$ cat config.mk
export PLATFORM = asap7
export DESIGN_NAME = counter_load_sched
export DESIGN_NICKNAME = d
export VERILOG_FILES = /design/src/rtl/counter_pkg.sv /design/src/rtl/rr_arbiter.sv /design/src/rtl/counter_load_sched.sv
export SDC_FILE = /design/constraint.sdc
export NUM_CORES = 1
export LEC_CHECK = 0
export BUFFER_PORTS_ARGS = -buffer_cell BUFx2_ASAP7_75t_R
export CAP_MARGIN = 20
export CORE_MARGIN = 0.75
export CORE_UTILIZATION = 35
export CORNER = BC
export DETAILED_ROUTE_END_ITERATION = 12
export GPL_ROUTABILITY_DRIVEN = 0
export PLACE_DENSITY = 0.56
export SYNTH_ARGS = -nofsm -noshare
export SYNTH_HDL_FRONTEND = slang
export SYNTH_SLANG_ARGS = --single-unit
$ cat constraint.sdc
# times in ps, capacitances in fF
create_clock -name clk -period 575 [get_ports clk]
set_clock_uncertainty 10 [all_clocks]
set_input_delay 57.5 -clock clk [delete_from_list [all_inputs] [get_ports clk]]
set_output_delay 57.5 -clock clk [all_outputs]
set_load 5 [all_outputs]
$ cat src/rtl/counter_pkg.sv
// Shared definitions for the load/run counter scheduler.
package counter_pkg;

  typedef enum logic [1:0] {
    IDLE = 2'd0,
    LOAD = 2'd1,
    RUN  = 2'd2,
    DONE = 2'd3
  } state_t;

  localparam int              DEF_WIDTH    = 4;
  localparam logic [3:0]      DEF_TERMINAL = 4'hF;
  localparam int              WD_WIDTH     = 5;

endpackage

$ cat src/rtl/rr_arbiter.sv
// Combinational round-robin picker: searches from the index after ptr.
module rr_arbiter #(
  parameter  int NUM_REQ = 4,
  localparam int IDX_W   = (NUM_REQ > 1) ? $clog2(NUM_REQ) : 1
) (
  input  logic [NUM_REQ-1:0] req,
  input  logic [IDX_W-1:0]   ptr,
  output logic [NUM_REQ-1:0] grant,
  output logic [IDX_W-1:0]   idx,
  output logic               valid
);

  int               cand;
  logic [IDX_W-1:0] sel;

  // First requester found after the pointer, wrapping, wins.
  always_comb begin
    grant = '0;
    idx   = '0;
    valid = 1'b0;
    cand  = 0;
    sel   = '0;
    for (int off = 1; off <= NUM_REQ; off++) begin
      cand = int'(ptr) + off;
      if (cand >= NUM_REQ) cand = cand - NUM_REQ;
      sel = IDX_W'(cand);
      if (!valid && req[sel]) begin
        valid      = 1'b1;
        idx        = sel;
        grant[sel] = 1'b1;
      end
    end
  end

endmodule

$ cat src/rtl/counter_load_sched.sv
// Schedules requesters onto one shared loadable counter, one job at a time.
module counter_load_sched
  import counter_pkg::*;
#(
  parameter  int               NUM_REQ  = 4,
  parameter  int               WIDTH    = DEF_WIDTH,
  parameter  logic [WIDTH-1:0] TERMINAL = WIDTH'(DEF_TERMINAL),
  parameter  int               WD_LIMIT = 18,
  localparam int               IDX_W    = (NUM_REQ > 1) ? $clog2(NUM_REQ) : 1
) (
  input  logic                            clk,
  input  logic                            rst,
  input  logic [NUM_REQ-1:0]              req,
  input  logic [NUM_REQ-1:0][WIDTH-1:0]   req_val,
  output logic [NUM_REQ-1:0]              gnt,
  output logic [NUM_REQ-1:0]              done,
  output logic                            err,
  output logic                            busy,
  output logic                            cnt_load,
  output logic [WIDTH-1:0]                cnt_data_in,
  input  logic [WIDTH-1:0]                cnt_data_out
);

  localparam logic [WD_WIDTH-1:0] WD_LIM = WD_WIDTH'(WD_LIMIT);

  state_t               state, state_next;
  logic [IDX_W-1:0]     ptr;
  logic [IDX_W-1:0]     owner;
  logic [NUM_REQ-1:0]   owner_oh;
  logic [WIDTH-1:0]     val_reg;
  logic [WD_WIDTH-1:0]  wd;
  logic                 err_flag;

  logic [NUM_REQ-1:0]   arb_grant;
  logic [IDX_W-1:0]     arb_idx;
  logic                 arb_valid;
  logic                 terminal;
  logic                 abort;
  logic                 wd_expire;

  rr_arbiter #(.NUM_REQ(NUM_REQ)) u_arb (
    .req   (req),
    .ptr   (ptr),
    .grant (arb_grant),
    .idx   (arb_idx),
    .valid (arb_valid)
  );

  // Next-state decision; terminal count beats abort, abort beats watchdog.
  always_comb begin
    state_next = state;
    terminal   = (cnt_data_out == TERMINAL);
    abort      = !req[owner];
    wd_expire  = ((wd + 1'b1) == WD_LIM) && !terminal && !abort;
    case (state)
      IDLE: if (arb_valid) state_next = LOAD;
      LOAD: state_next = RUN;
      RUN: begin
        if (terminal)       state_next = DONE;
        else if (abort)     state_next = IDLE;
        else if (wd_expire) state_next = DONE;
      end
      DONE: state_next = IDLE;
      default: state_next = IDLE;
    endcase
  end

  // State, ownership, watchdog and round-robin pointer registers.
  always_ff @(posedge clk) begin
    if (!rst) begin
      state    <= IDLE;
      ptr      <= IDX_W'(NUM_REQ - 1);
      owner    <= '0;
      owner_oh <= '0;
      val_reg  <= '0;
      wd       <= '0;
      err_flag <= 1'b0;
    end else begin
      state <= state_next;
      case (state)
        IDLE: begin
          if (arb_valid) begin
            owner    <= arb_idx;
            owner_oh <= arb_grant;
            val_reg  <= req_val[arb_idx];
          end
        end
        LOAD: begin
          wd       <= '0;
          err_flag <= 1'b0;
        end
        RUN: begin
          wd <= wd + 1'b1;
          if (wd_expire) err_flag <= 1'b1;
          if (!terminal && abort) ptr <= owner;
        end
        DONE: ptr <= owner;
        default: ;
      endcase
    end
  end

  assign busy        = (state != IDLE);
  assign gnt         = busy ? owner_oh : '0;
  assign done        = (state == DONE) ? owner_oh : '0;
  assign err         = (state == DONE) && err_flag;
  assign cnt_load    = (state == LOAD);
  assign cnt_data_in = val_reg;

endmodule

==> summary.md, run 1 <==
| Metric | Value |
|---|---|
| Worst Setup End Kind | `output pin` |
| Register area share after synthesis | `0.2730` |
| Die area | `86.71 µm²` |
| Setup violators final | `0` |
| Critical Path, Cell by Cell | `AND2x2 -> INVx1 -> AND2x2 -> BUFx2` |
| Quantity of I/O buffers inserted on ports | `40` |
| Worst skew pair latency | `35 ps` |
| Root buf cell | `BUFx2` |
| Global-route congestion overflow total | `0` |
| Post-route DRC | `0` |
| Mapped Area | `21.36 µm²` |
| Setup WS pre-CTS | `346.0 ps` |
| First-pass GRT wire length | `678 µm` |
| Area share of the largest cell type after synthesis | `0.2730` |
| Tcrit/Tclk final | `0.4587` |
| Ports | `41` |
| Hpwl dp | `320.9 µm` |
| Worst path most repeated cell | `AND2x2` |
| Core area | `58.79 µm²` |
| Area contributors post-synth | `DFFHQNx1 (27%), OA211x2 (9.8%), AO21x1 (6.1%)` |
| Worst EP arrival | `196 ps` |
| Compound-Gate Fraction of Synth Area | `0.3379` |
| Ys Warns | `1` |
| CTS max path bufs | `2` |
| Max_cap viols | `0` |
| Routed WL per cell | `1.566 µm` |
| Final Max Slew Viols | `0` |
| Max VDD drop | `1.311 mV` |
| FP Rows | `28` |
| Gate Count Post-Synth | `179` |
| Post-Route WL | `415 µm` |
| Area grow syn2layout | `15.70%` |
| Number of synthesized register bits | `20` |
| Vias | `1632` |
| Unrepaired setup endpoints after global routing | `false` |
| Final worst slack | `311.2 ps` |
| Rel. slew slack | `0.7530` |
| Status | `complete, no violations` |
| Fmax | `3.791 GHz` |
| CTS tree | `done` |
| Tmin final | `263.8 ps` |
| M4 WL | `22 µm` |
| Adder-cell share of the synthesized area | `0` |
| Worst path bufs/invs | `2` |
| CTS buffer count | `3` |
| Number of global-route vias before repair | `1619` |
| Max stage delay cell, worst path | `DFFHQNx1` |
| Worst slew pin tran | `79.04 ps` |
| M3 WL | `186 µm` |
| DIE WIDTH | `9.312 µm` |
| CP delay by family, top | `flip-flops` |
| Post-route M2 wirelength | `187 µm` |
| Total GRT Usage | `0.05931` |
| Post-CTS Resized | `0` |
| Utilization after layout | `0.4204` |
| Largest net degree at the start of global routing | `22` |
| CP Class | `reg2out` |
| Ant. Diodes | `0` |
| Share of cells above drive strength 1 | `0.4402` |
| Cts hold-fix bufs | `0` |
| Starting density of the core | `0.3633` |
| TNS Setup | `0 ps` |
| Post-synthesis simple-gate area fraction | `0.2730` |
| Max FO, Critical Path | `14` |
| Syn nets | `205` |
| Post-synthesis cell type count | `32` |
| Power per standard cell area | `6860 nW/µm²` |
| CP Launch Type | `register` |
| 1st-pass router iterations | `4` |
| Final hold vios | `0` |
| HP Class | `reg2reg` |
| Post CTS Setup Buffer Count | `0` |
| Largest area contributor in the netlist | `DFFHQNx1` |
| Initial DRC Count | `39` |
| Pleak | `14.33 nW` |
| Worst path max stage delay | `70 ps` |
| ANT nets after route | `0` |
| Crit path required time | `507 ps` |
| Die H | `9.312 µm` |
| Final net count | `237` |
| Post-synthesis xor/xnor area fraction | `0` |
| Clk pin slew, worst setup/hold paths | `26 ps` |
| Largest family of logic cells by synthesized area | `compound AO/OA/AOI/OAI gates` |
| DR vias/cell | `6.158` |
| Clock H-tree levels | `1` |
| Synth Area per Inst | `0.1193 µm²` |
| Sink Count | `20` |
-- cell usage after synthesis (all sizes together) --
cell type and number:
NAND2 17, AND3 8, AO21 16, AO221 4, NOR3 2, AOI21 4, AOI211 1, DFFHQN 20
AOI221 1, AO211 3, OR2 5, OA221 1, AND4 2, OR4 4, OA21 6, OA211 18
AO32 3, INV 24, OR3 3, OAI21 2, AO22 1, BUF 13, AND2 11, NOR2 10
-- cell type report --
| class | count | area, µm² |
|---|---|---|
| Inverter | 24 | 1.064 |
| Tap cell | 56 | 1.633 |
| Timing Repair Buffer | 40 | 2.916 |
| Clock buffer | 3 | 0.2187 |
| Multi-Input combinational cell | 122 | 13.05 |
| Sequential cell | 20 | 5.832 |
| Fill cell | 314 | 34.07 |
-- report_power, final --
| part | switching (mW) | internal, mW | total (mW) |
|---|---|---|---|
| registers | 0.00912 | 0.0633 | 0.0725 |
| logic | 0.0385 | 0.0344 | 0.0729 |
| clock network | 0.0170 | 0.00718 | 0.0242 |
| total | 0.0646 | 0.105 | 0.170 |
-- flip-flops by register name (all words and copies together), names as in the netlist --
register	count
owner	2
state	2
wd	5
owner_oh	4
cnt_data_in	4
err_flag	1
ptr	2
-- kinds of logic (layout without fill, tap and decap cells) --
kind of cell,Yosys count,in the layout
flip-flops,20,20
AO/OA/AOI/OAI,60,60
AND/OR/NAND/NOR,62,62
buffers and inverters,37,67
-- cell usage in the layout (no fill, tap or decap), drive strengths merged, types with 3 or more instances in the layout --
cell    count
INV        24
DFFHQN     20
AOI21       4
AO211       3
AO32        3
OA211      18
NOR2       10
NAND2      17
OR2         5
AND2       11
AO21       16
OR4         4
OA21        6
BUF        43
AO221       4
AND3        8
OR3         3
-- worst register-to-register path: cells and delay by family (launching register included) --
family         cells  stage delay, ps
AO/OA/AOI/OAI      4             137
flip-flops         1              64
-- per-stage QoR --
stage / area (µm²) / power, mW / hold WS (ps) / instances
after floorplan: 21.36 / 0.1390 / 35.89 / 179
after global placement: 24.49 / 0.1480 / 37.65 / 262
after detailed placement: 24.49 / 0.1476 / 37.92 / 262
after CTS: 24.71 / 0.1702 / 38.89 / 265
after global routing: 24.71 / 0.1754 / 38.48 / 265
final: 24.71 / 0.1695 / 38.75 / 265
-- routing by layer --
| metal | track usage | vias to the layer above | part of all wire |
|---|---|---|---|
| M7 | 0 | - | 0 |
| M3 | 0.1107 | 79 | 0.45 |
| M4 | 0.01642 | 31 | 0.053 |
| M6 | 0 | 0 | 0 |
| M1 | - | 686 | - |
| M5 | 0.01867 | 0 | 0.046 |
| M2 | 0.1432 | 836 | 0.45 |
-- worst paths after layout --
check / start / to / slack [ps] / cells past startpoint
setup / recovery: state[1] / gnt[0] / 311 / 4
hold / removal: err_flag / err_flag / 39 / 2
setup reg to reg: ptr[0] / cnt_data_in[1] / 358 / 4
hold reg to reg: err_flag / err_flag / 39 / 2
(Power assumes the default switching activity.)
==> inputs of run 2 (changes only) <==
Settings changed: ABC_AREA set to 1, PLACE_DENSITY 0.56 to 0.55.
Clock period 575 ps to 270 ps, I/O delays scaled along.
==> summary.md, run 2 <==
| Metric | Value |
|---|---|
| Status | `complete, no violations (unchanged)` |
| Tmin final | `261.9 ps` |
| CTS tree | `done (unchanged)` |
| Final net count | `313 (was 237)` |
| Quantity of I/O buffers inserted on ports | `40 (unchanged)` |
| Area grow syn2layout | `24.48% (was 15.70%)` |
| CP Launch Type | `register (unchanged)` |
| Global-route congestion overflow total | `0 (unchanged)` |
| Syn nets | `255 (was 205)` |
| Final worst slack | `8.148 ps (was 311.2 ps)` |
| ANT nets after route | `0 (unchanged)` |
| Worst Setup End Kind | `register (was output pin)` |
| First-pass GRT wire length | `794 µm (was 678 µm)` |
| Post-synth top cells | `INVx1 (45), NOR2x1 (27), NAND2x1 (24) (was INVx1 (23), DFFHQNx1 (20), OA211x2 (18))` |
| Largest area contributor in the netlist | `DFFHQNx1 (unchanged)` |
| Post-route DRC | `0 (unchanged)` |
| Clk pwr share | `0.060 (was 0.142)` |
| CP Class | `reg2reg (was reg2out)` |
| TNS Setup | `0 ps (unchanged)` |
| Unrepaired setup endpoints after global routing | `false (unchanged)` |
| Area occupied by multi-input gates | `15.99 µm² (was 13.05 µm²)` |
| Switch share | `0.5028 (was 0.3810)` |
| Sw Pwr | `0.4651 mW (was 0.06460 mW)` |
| Ys Warns | `1 (unchanged)` |
| Fin Hold WS | `4.073 ps (was 38.75 ps)` |
| Die H | `9.873 µm (was 9.312 µm)` |
| Asr flop ratio synth | `0 (unchanged)` |
| Vias | `1933 (was 1632)` |
| DR vias/cell | `5.587 (was 6.158)` |
| Worst slew pin tran | `57.15 ps (was 79.04 ps)` |
| Setup WS pre-CTS | `-7.665 ps (was 346.0 ps)` |
| Starting density of the core | `0.3643 (was 0.3633)` |
| Internal Pwr Total | `0.4600 mW (was 0.1049 mW)` |
| Ports | `41 (unchanged)` |
| Commonest non-fill, non-tap cells in the layout | `INVx1 (44), BUFx2 (43), NOR2x1 (27) (was BUFx2 (43), INVx1 (23), DFFHQNx1 (20))` |
| Largest register FFs | `5 (unchanged)` |
| Rel. slew slack | `0.8214 (was 0.7530)` |
| Worst skew pair latency | `35 ps (about the same)` |
| HP Class | `in2reg (was reg2reg)` |
| Fmax | `3.819 GHz` |
| Number of global-route vias before repair | `1928 (was 1619)` |
| M4 WL | `29 µm (was 22 µm)` |
| CTS max path bufs | `2 (unchanged)` |
| Worst EP arrival | `280 ps (was 196 ps)` |
| Commonest non-fill, non-tap cell in the layout | `INVx1 (was BUFx2)` |
| Fillers | `399 (was 314)` |
| Largest net degree at the start of global routing | `14 (was 22)` |
| Cts hold-fix bufs | `0 (unchanged)` |
| M3 WL | `218 µm (was 186 µm)` |
| Clock H-tree levels | `1 (unchanged)` |
| Die area | `97.48 µm² (was 86.71 µm²)` |
| Pleak | `18.40 nW (was 14.33 nW)` |
| Synth Area per Inst | `0.1072 µm² (was 0.1193 µm²)` |
| Number of synthesized register bits | `20 (unchanged)` |
| DIE WIDTH | `9.873 µm (was 9.312 µm)` |
| Clk pin slew, worst setup/hold paths | `28 ps (was 26 ps)` |
| Sink Count | `20 (unchanged)` |
| CTS buffer count | `3 (unchanged)` |
| Tot Pwr | `0.9251 mW (was 0.1695 mW)` |
| Tcrit/Tclk final | `0.9698` |
| Combinational Power Share | `0.730 (was 0.430)` |
| Mapped Area | `24.54 µm² (was 21.36 µm²)` |
| Max FO, Critical Path | `13 (was 14)` |
| Hpwl dp | `397.8 µm (was 320.9 µm)` |
| Final Max Slew Viols | `0 (unchanged)` |
| Max_cap viols | `0 (unchanged)` |
| Routed WL per cell | `1.341 µm (was 1.566 µm)` |
| Top FF cell, synth | `DFFHQNx1 (unchanged)` |
| Count leader, synth | `INVx1 (unchanged)` |
| Setup violators final | `0 (unchanged)` |
| Initial DRC Count | `28 (was 39)` |
| Gate Count Post-Synth | `229 (was 179)` |
| Utilization after layout | `0.4535 (was 0.4204)` |
| Core area | `67.36 µm² (was 58.79 µm²)` |
| Area contributors post-synth | `DFFHQNx1 (24%), NOR2x1 (9.6%), NAND2x1 (8.6%) (was DFFHQNx1 (27%), OA211x2 (9.8%), AO21x1 (6.1%))` |
| Power per standard cell area | `30290 nW/µm² (was 6860 nW/µm²)` |
| Max VDD drop | `5.706 mV (was 1.311 mV)` |
| Post-route M2 wirelength | `197 µm (was 187 µm)` |
| Reg with most FFs | `wd (unchanged)` |
| Total GRT Usage | `0.06161 (was 0.05931)` |
| Ant. Diodes | `0 (unchanged)` |
| Root buf cell | `BUFx2 (unchanged)` |
| Post-synthesis cell type count | `27 (was 32)` |
| Crit path required time | `288 ps (was 507 ps)` |
| Register area share after synthesis | `0.2377 (was 0.2730)` |
| Share of cells above drive strength 1 | `0.3392 (was 0.4402)` |
| Area share of the largest cell type after synthesis | `0.2377 (was 0.2730)` |
| Register area | `5.832 µm² (unchanged)` |
| FP Rows | `30 (was 28)` |
| Post-Route WL | `464 µm (was 415 µm)` |
| Final hold vios | `0 (unchanged)` |
| Seq pwr share | `0.210 (was 0.427)` |
| 1st-pass router iterations | `3 (was 4)` |
==> run 2: final cells by class <==
class / count / share of cell area
clock buffers: 3 / 0.007160
flip-flops and latches: 20 / 0.1909
inverters: 47 / 0.06969
clock inverters: 1 / 0.002387
repair buffers: 58 / 0.1489
multi-input cells: 157 / 0.5236
well taps: 60 / 0.05728
==> run 2: kinds of logic after synthesis <==
kind of cell           share of synthesized area
AO/OA/AOI/OAI                             0.2935
AND/OR/NAND/NOR                           0.3518
buffers and inverters                     0.1105
flip-flops                                0.2377
XOR/XNOR                                0.006536
==> run 2: worst paths after layout <==
| check | from | endpoint | slack (ps) | cells after the start |
|---|---|---|---|---|
| worst min register to register | owner[1] | owner[1] | 36 | 1 |
| worst min-delay path | rst | wd[3] | 4 | 2 |
| worst max register to register | ptr[0] | cnt_data_in[3] | 8 | 11 |
| worst max-delay path | ptr[0] | cnt_data_in[3] | 8 | 11 |
==> run 2: worst max-delay path, cell delays in order, from the launching register on <==
cell	delay, ps
DFFHQNx1	42
BUFx6f	20
XOR2x2	34
OAI21x1	18
NAND2x2	15
NOR2x2	14
NAND2x1	18
OAI21x1	19
INVx2	20
OA21x2	22
OAI21x1	11
NOR2x2	7
==> run 2: power groups by stage <==
stage | Clock, mW | Combinational (mW) | Sequential (mW)
after detailed placement | 0 | 0.646 | 0.200
after CTS | 0.0559 | 0.649 | 0.195
after floorplan | 0 | 0.545 | 0.195
after global routing | 0.0601 | 0.712 | 0.197
final | 0.0552 | 0.675 | 0.194
after global placement | 0 | 0.646 | 0.199
==> run 2: what timing repair did <==
item | CTS | global route
endpoints found under the setup margin | 4 | 4
resized for setup | 1 | 0
pin swaps | 0 | 1
setup buffers | 0 | 5
==> run 2: per-layer routing <==
layer / vias to the layer above / share of wire / global-route usage
M7: - / 0 / 0
M6: 0 / 0 / 0
M5: 0 / 0.043 / 0.02463
M4: 27 / 0.063 / 0.01034
M3: 69 / 0.47 / 0.1211
M2: 986 / 0.42 / 0.1428
M1: 851 / - / -
==> run 2: metrics by stage <==
| stage | cell area [µm²] | cells |
|---|---|---|
| global placement | 29.80 | 337 |
| global route | 30.55 | 346 |
| finish | 30.55 | 346 |
| CTS | 30.11 | 341 |
| floorplan | 24.54 | 229 |
| detailed placement | 29.80 | 337 |
==> inputs of run 3 (changes only) <==
==> constraint.sdc (replaced) <==
# times in ps, capacitances in fF
create_clock -name clk -period 270 [get_ports clk]
set_clock_uncertainty 10 [all_clocks]
set_input_delay 54 -clock clk [delete_from_list [all_inputs] [get_ports clk]]
set_output_delay 54 -clock clk [all_outputs]
set_load 5 [all_outputs]
==> summary.md, run 3 (synthesis results as in run 2) <==
| Metric | Value |
|---|---|
| Post-Route WL | `464 µm (unchanged)` |
| Cell area after layout | `30.09 µm² (was 30.55 µm²)` |
| CTS tree | `done (unchanged)` |
| Unrepaired setup endpoints after global routing | `false (unchanged)` |
| Rel. slew slack | `0.8182 (was 0.8214)` |
| Max_cap viols | `0 (unchanged)` |
| Max VDD drop | `5.745 mV (was 5.706 mV)` |
| Sw Pwr | `0.4594 mW (was 0.4651 mW)` |
| M3 WL | `218 µm (unchanged)` |
| Dpl cell area | `29.80 µm² (unchanged)` |
| Internal Pwr Total | `0.4340 mW (was 0.4600 mW)` |
| Commonest non-fill, non-tap cell in the layout | `INVx1 (unchanged)` |
| DR vias/cell | `5.615 (was 5.587)` |
| Starting density of the core | `0.3643 (unchanged)` |
| Hold path cells | `2 (unchanged)` |
| Clock H-tree levels | `1 (unchanged)` |
| Worst path max stage delay | `42 ps (about the same)` |
| Total GRT Usage | `0.06140 (was 0.06161)` |
| Clk pin slew, worst setup/hold paths | `25 ps (was 28 ps)` |
| Critical Path Start | `ptr[0] (unchanged)` |
| M4 WL | `20 µm (was 29 µm)` |
| 1st-pass router iterations | `4 (was 3)` |
| Tcrit/Tclk final | `0.9587 (was 0.9698)` |
| Quantity of I/O buffers inserted on ports | `40 (unchanged)` |
| Status | `complete, no violations (unchanged)` |
| Post CTS Setup Buffer Count | `0 (unchanged)` |
| CP delay by family, top | `simple AND/OR/NAND/NOR gates (was compound AO/OA/AOI/OAI gates)` |
| Reg with most FFs | `wd (unchanged)` |
| Share of cells above drive strength 1 | `0.3237 (was 0.3392)` |
| CP Depth | `11 (unchanged)` |
| Post-route DRC | `0 (unchanged)` |
| Reg2reg end | `cnt_data_in[3] (unchanged)` |
| Ports | `41 (unchanged)` |
| Utilization after layout | `0.4468 (was 0.4535)` |
| Pleak | `18.09 nW (was 18.40 nW)` |
| Final net count | `306 (was 313)` |
| Global-route congestion overflow total | `0 (unchanged)` |
| Area grow syn2layout | `22.64% (was 24.48%)` |
| Post-route M2 wirelength | `207 µm (was 197 µm)` |
| Commonest non-fill, non-tap cells in the layout | `INVx1 (44), BUFx2 (43), NOR2x1 (27) (unchanged)` |
| Largest net degree at the start of global routing | `17 (was 14)` |
| Setup violators final | `0 (unchanged)` |
| Worst Setup End Kind | `register (unchanged)` |
| Core area | `67.36 µm² (unchanged)` |
| Critical Path, Cell by Cell | `BUFx6f -> XOR2x2 -> OAI21x1 -> NAND2x2 -> NOR2x2 -> NAND2x2 -> OAI21x1 -> BUFx3 -> NOR2x1 -> AND3x1 -> NOR2x2 (was BUFx6f -> XOR2x2 -> OAI21x1 -> NAND2x2 -> NOR2x2 -> NAND2x1 -> OAI21x1 -> INVx2 -> OA21x2 -> OAI21x1 -> NOR2x2)` |
| HP Class | `in2reg (unchanged)` |
| Final hold vios | `0 (unchanged)` |
| Fin Hold WS | `32.86 ps (was 4.073 ps)` |
| Routed WL per cell | `1.373 µm (was 1.341 µm)` |
| Root buf cell | `BUFx2 (unchanged)` |
| Fin cells | `338 (was 346)` |
| Hpwl dp | `395.5 µm (was 397.8 µm)` |
| Die H | `9.873 µm (unchanged)` |
| DIE WIDTH | `9.873 µm (unchanged)` |
| Max stage delay cell, worst path | `DFFHQNx1 (unchanged)` |
| Reg-to-reg startpoint | `ptr[0] (unchanged)` |
| R2R setup slack | `11 ps (was 8 ps)` |
| Placed Cells incl. Taps | `335 (was 337)` |
| Vias | `1898 (was 1933)` |
| Largest register FFs | `5 (unchanged)` |
| Final Max Slew Viols | `0 (unchanged)` |
| Seq pwr share | `0.215 (was 0.210)` |
| Clk pwr share | `0.056 (was 0.060)` |
| First-pass GRT wire length | `794 µm (unchanged)` |
| Worst EP arrival | `285 ps (was 280 ps)` |
| Worst slew pin tran | `58.16 ps (was 57.15 ps)` |
| Hold Path End | `wd[3] (unchanged)` |
| Tmin final | `258.9 ps (was 261.9 ps)` |
| FP Rows | `30 (unchanged)` |
| Worst path bufs/invs | `2 (unchanged)` |
| Combinational Power Share | `0.729 (was 0.730)` |
| Sink Count | `20 (unchanged)` |
| Max FO, Critical Path | `16 (was 13)` |
| Ant. Diodes | `0 (unchanged)` |
| Fmax | `3.863 GHz (was 3.819 GHz)` |
| Hold Crit Start | `rst (unchanged)` |
| Worst skew pair latency | `34 ps (was 35 ps)` |
| Die area | `97.48 µm² (unchanged)` |
| Power per standard cell area | `29690 nW/µm² (was 30290 nW/µm²)` |
| CTS max path bufs | `2 (unchanged)` |
| Number of global-route vias before repair | `1938 (was 1928)` |
| Switch share | `0.5142 (was 0.5028)` |
| Crit path required time | `296 ps (was 288 ps)` |
| CTS buffer count | `3 (unchanged)` |
| ANT nets after route | `0 (unchanged)` |
| Setup WS pre-CTS | `-1.097 ps (was -7.665 ps)` |
| Initial DRC Count | `38 (was 28)` |
| CP Class | `reg2reg (unchanged)` |
| CP Launch Type | `register (unchanged)` |
| Final worst slack | `11.15 ps (was 8.148 ps)` |
| R2R cell count | `11 (unchanged)` |
run 3: cell types whose count changed in the layout (fill, tap and decap cells not counted):
| cell | before | now |
|---|---|---|
| NAND2x2 | 2 | 3 |
| BUFx3 | 17 | 7 |
| BUFx6f | 1 | 4 |
| INVx3 | 1 | 0 |
| NAND2x1 | 24 | 23 |
run 3: worst max-delay path by stage:
stage	endpoint	slack, ps
after global routing	cnt_data_in[3]	0.6
after detailed placement	cnt_data_in[3]	-1
after floorplan	cnt_data_in[1]	1
after global placement	cnt_data_in[1]	2
after CTS	cnt_data_in[3]	3
final	cnt_data_in[3]	11
run 3: layout make-up:
type	instances	area, µm²
Tap cell	60	1.750
Sequential cell	20	5.832
Fill cell	381	37.27
Timing Repair Buffer	51	4.112
Clock buffer	3	0.2187
Multi-Input combinational cell	157	16.05
Inverter	47	2.129
run 3: what timing repair did:
action,4_1_cts,5_1_grt
hold buffers,0,0
hold endpoints to repair,0,0
endpoints found under the setup margin,0,6
resized for setup,0,2
run 3: power by group through the flow:
stage	logic (mW)	clock network (mW)	registers (mW)
floorplan	0.545	0	0.195
global placement	0.652	0	0.198
detailed placement	0.652	0	0.197
CTS	0.652	0.0505	0.192
global route	0.685	0.0535	0.195
finish	0.652	0.0499	0.192
run 3: metrics by stage:
stage	power (mW)	TNS [ps]
floorplan	0.7403	0
global placement	0.8492	0
detailed placement	0.8489	-1.917
CTS	0.8953	0
global route	0.9334	0
finish	0.8934	0
run 3: routing by layer:
layer | GRT usage | vias to the layer above | share of wire
M1 | - | 836 | -
M2 | 0.1391 | 960 | 0.45
M3 | 0.1233 | 78 | 0.47
M4 | 0.01407 | 24 | 0.043
M5 | 0.02074 | 0 | 0.037
M6 | 0 | 0 | 0
M7 | 0 | - | 0
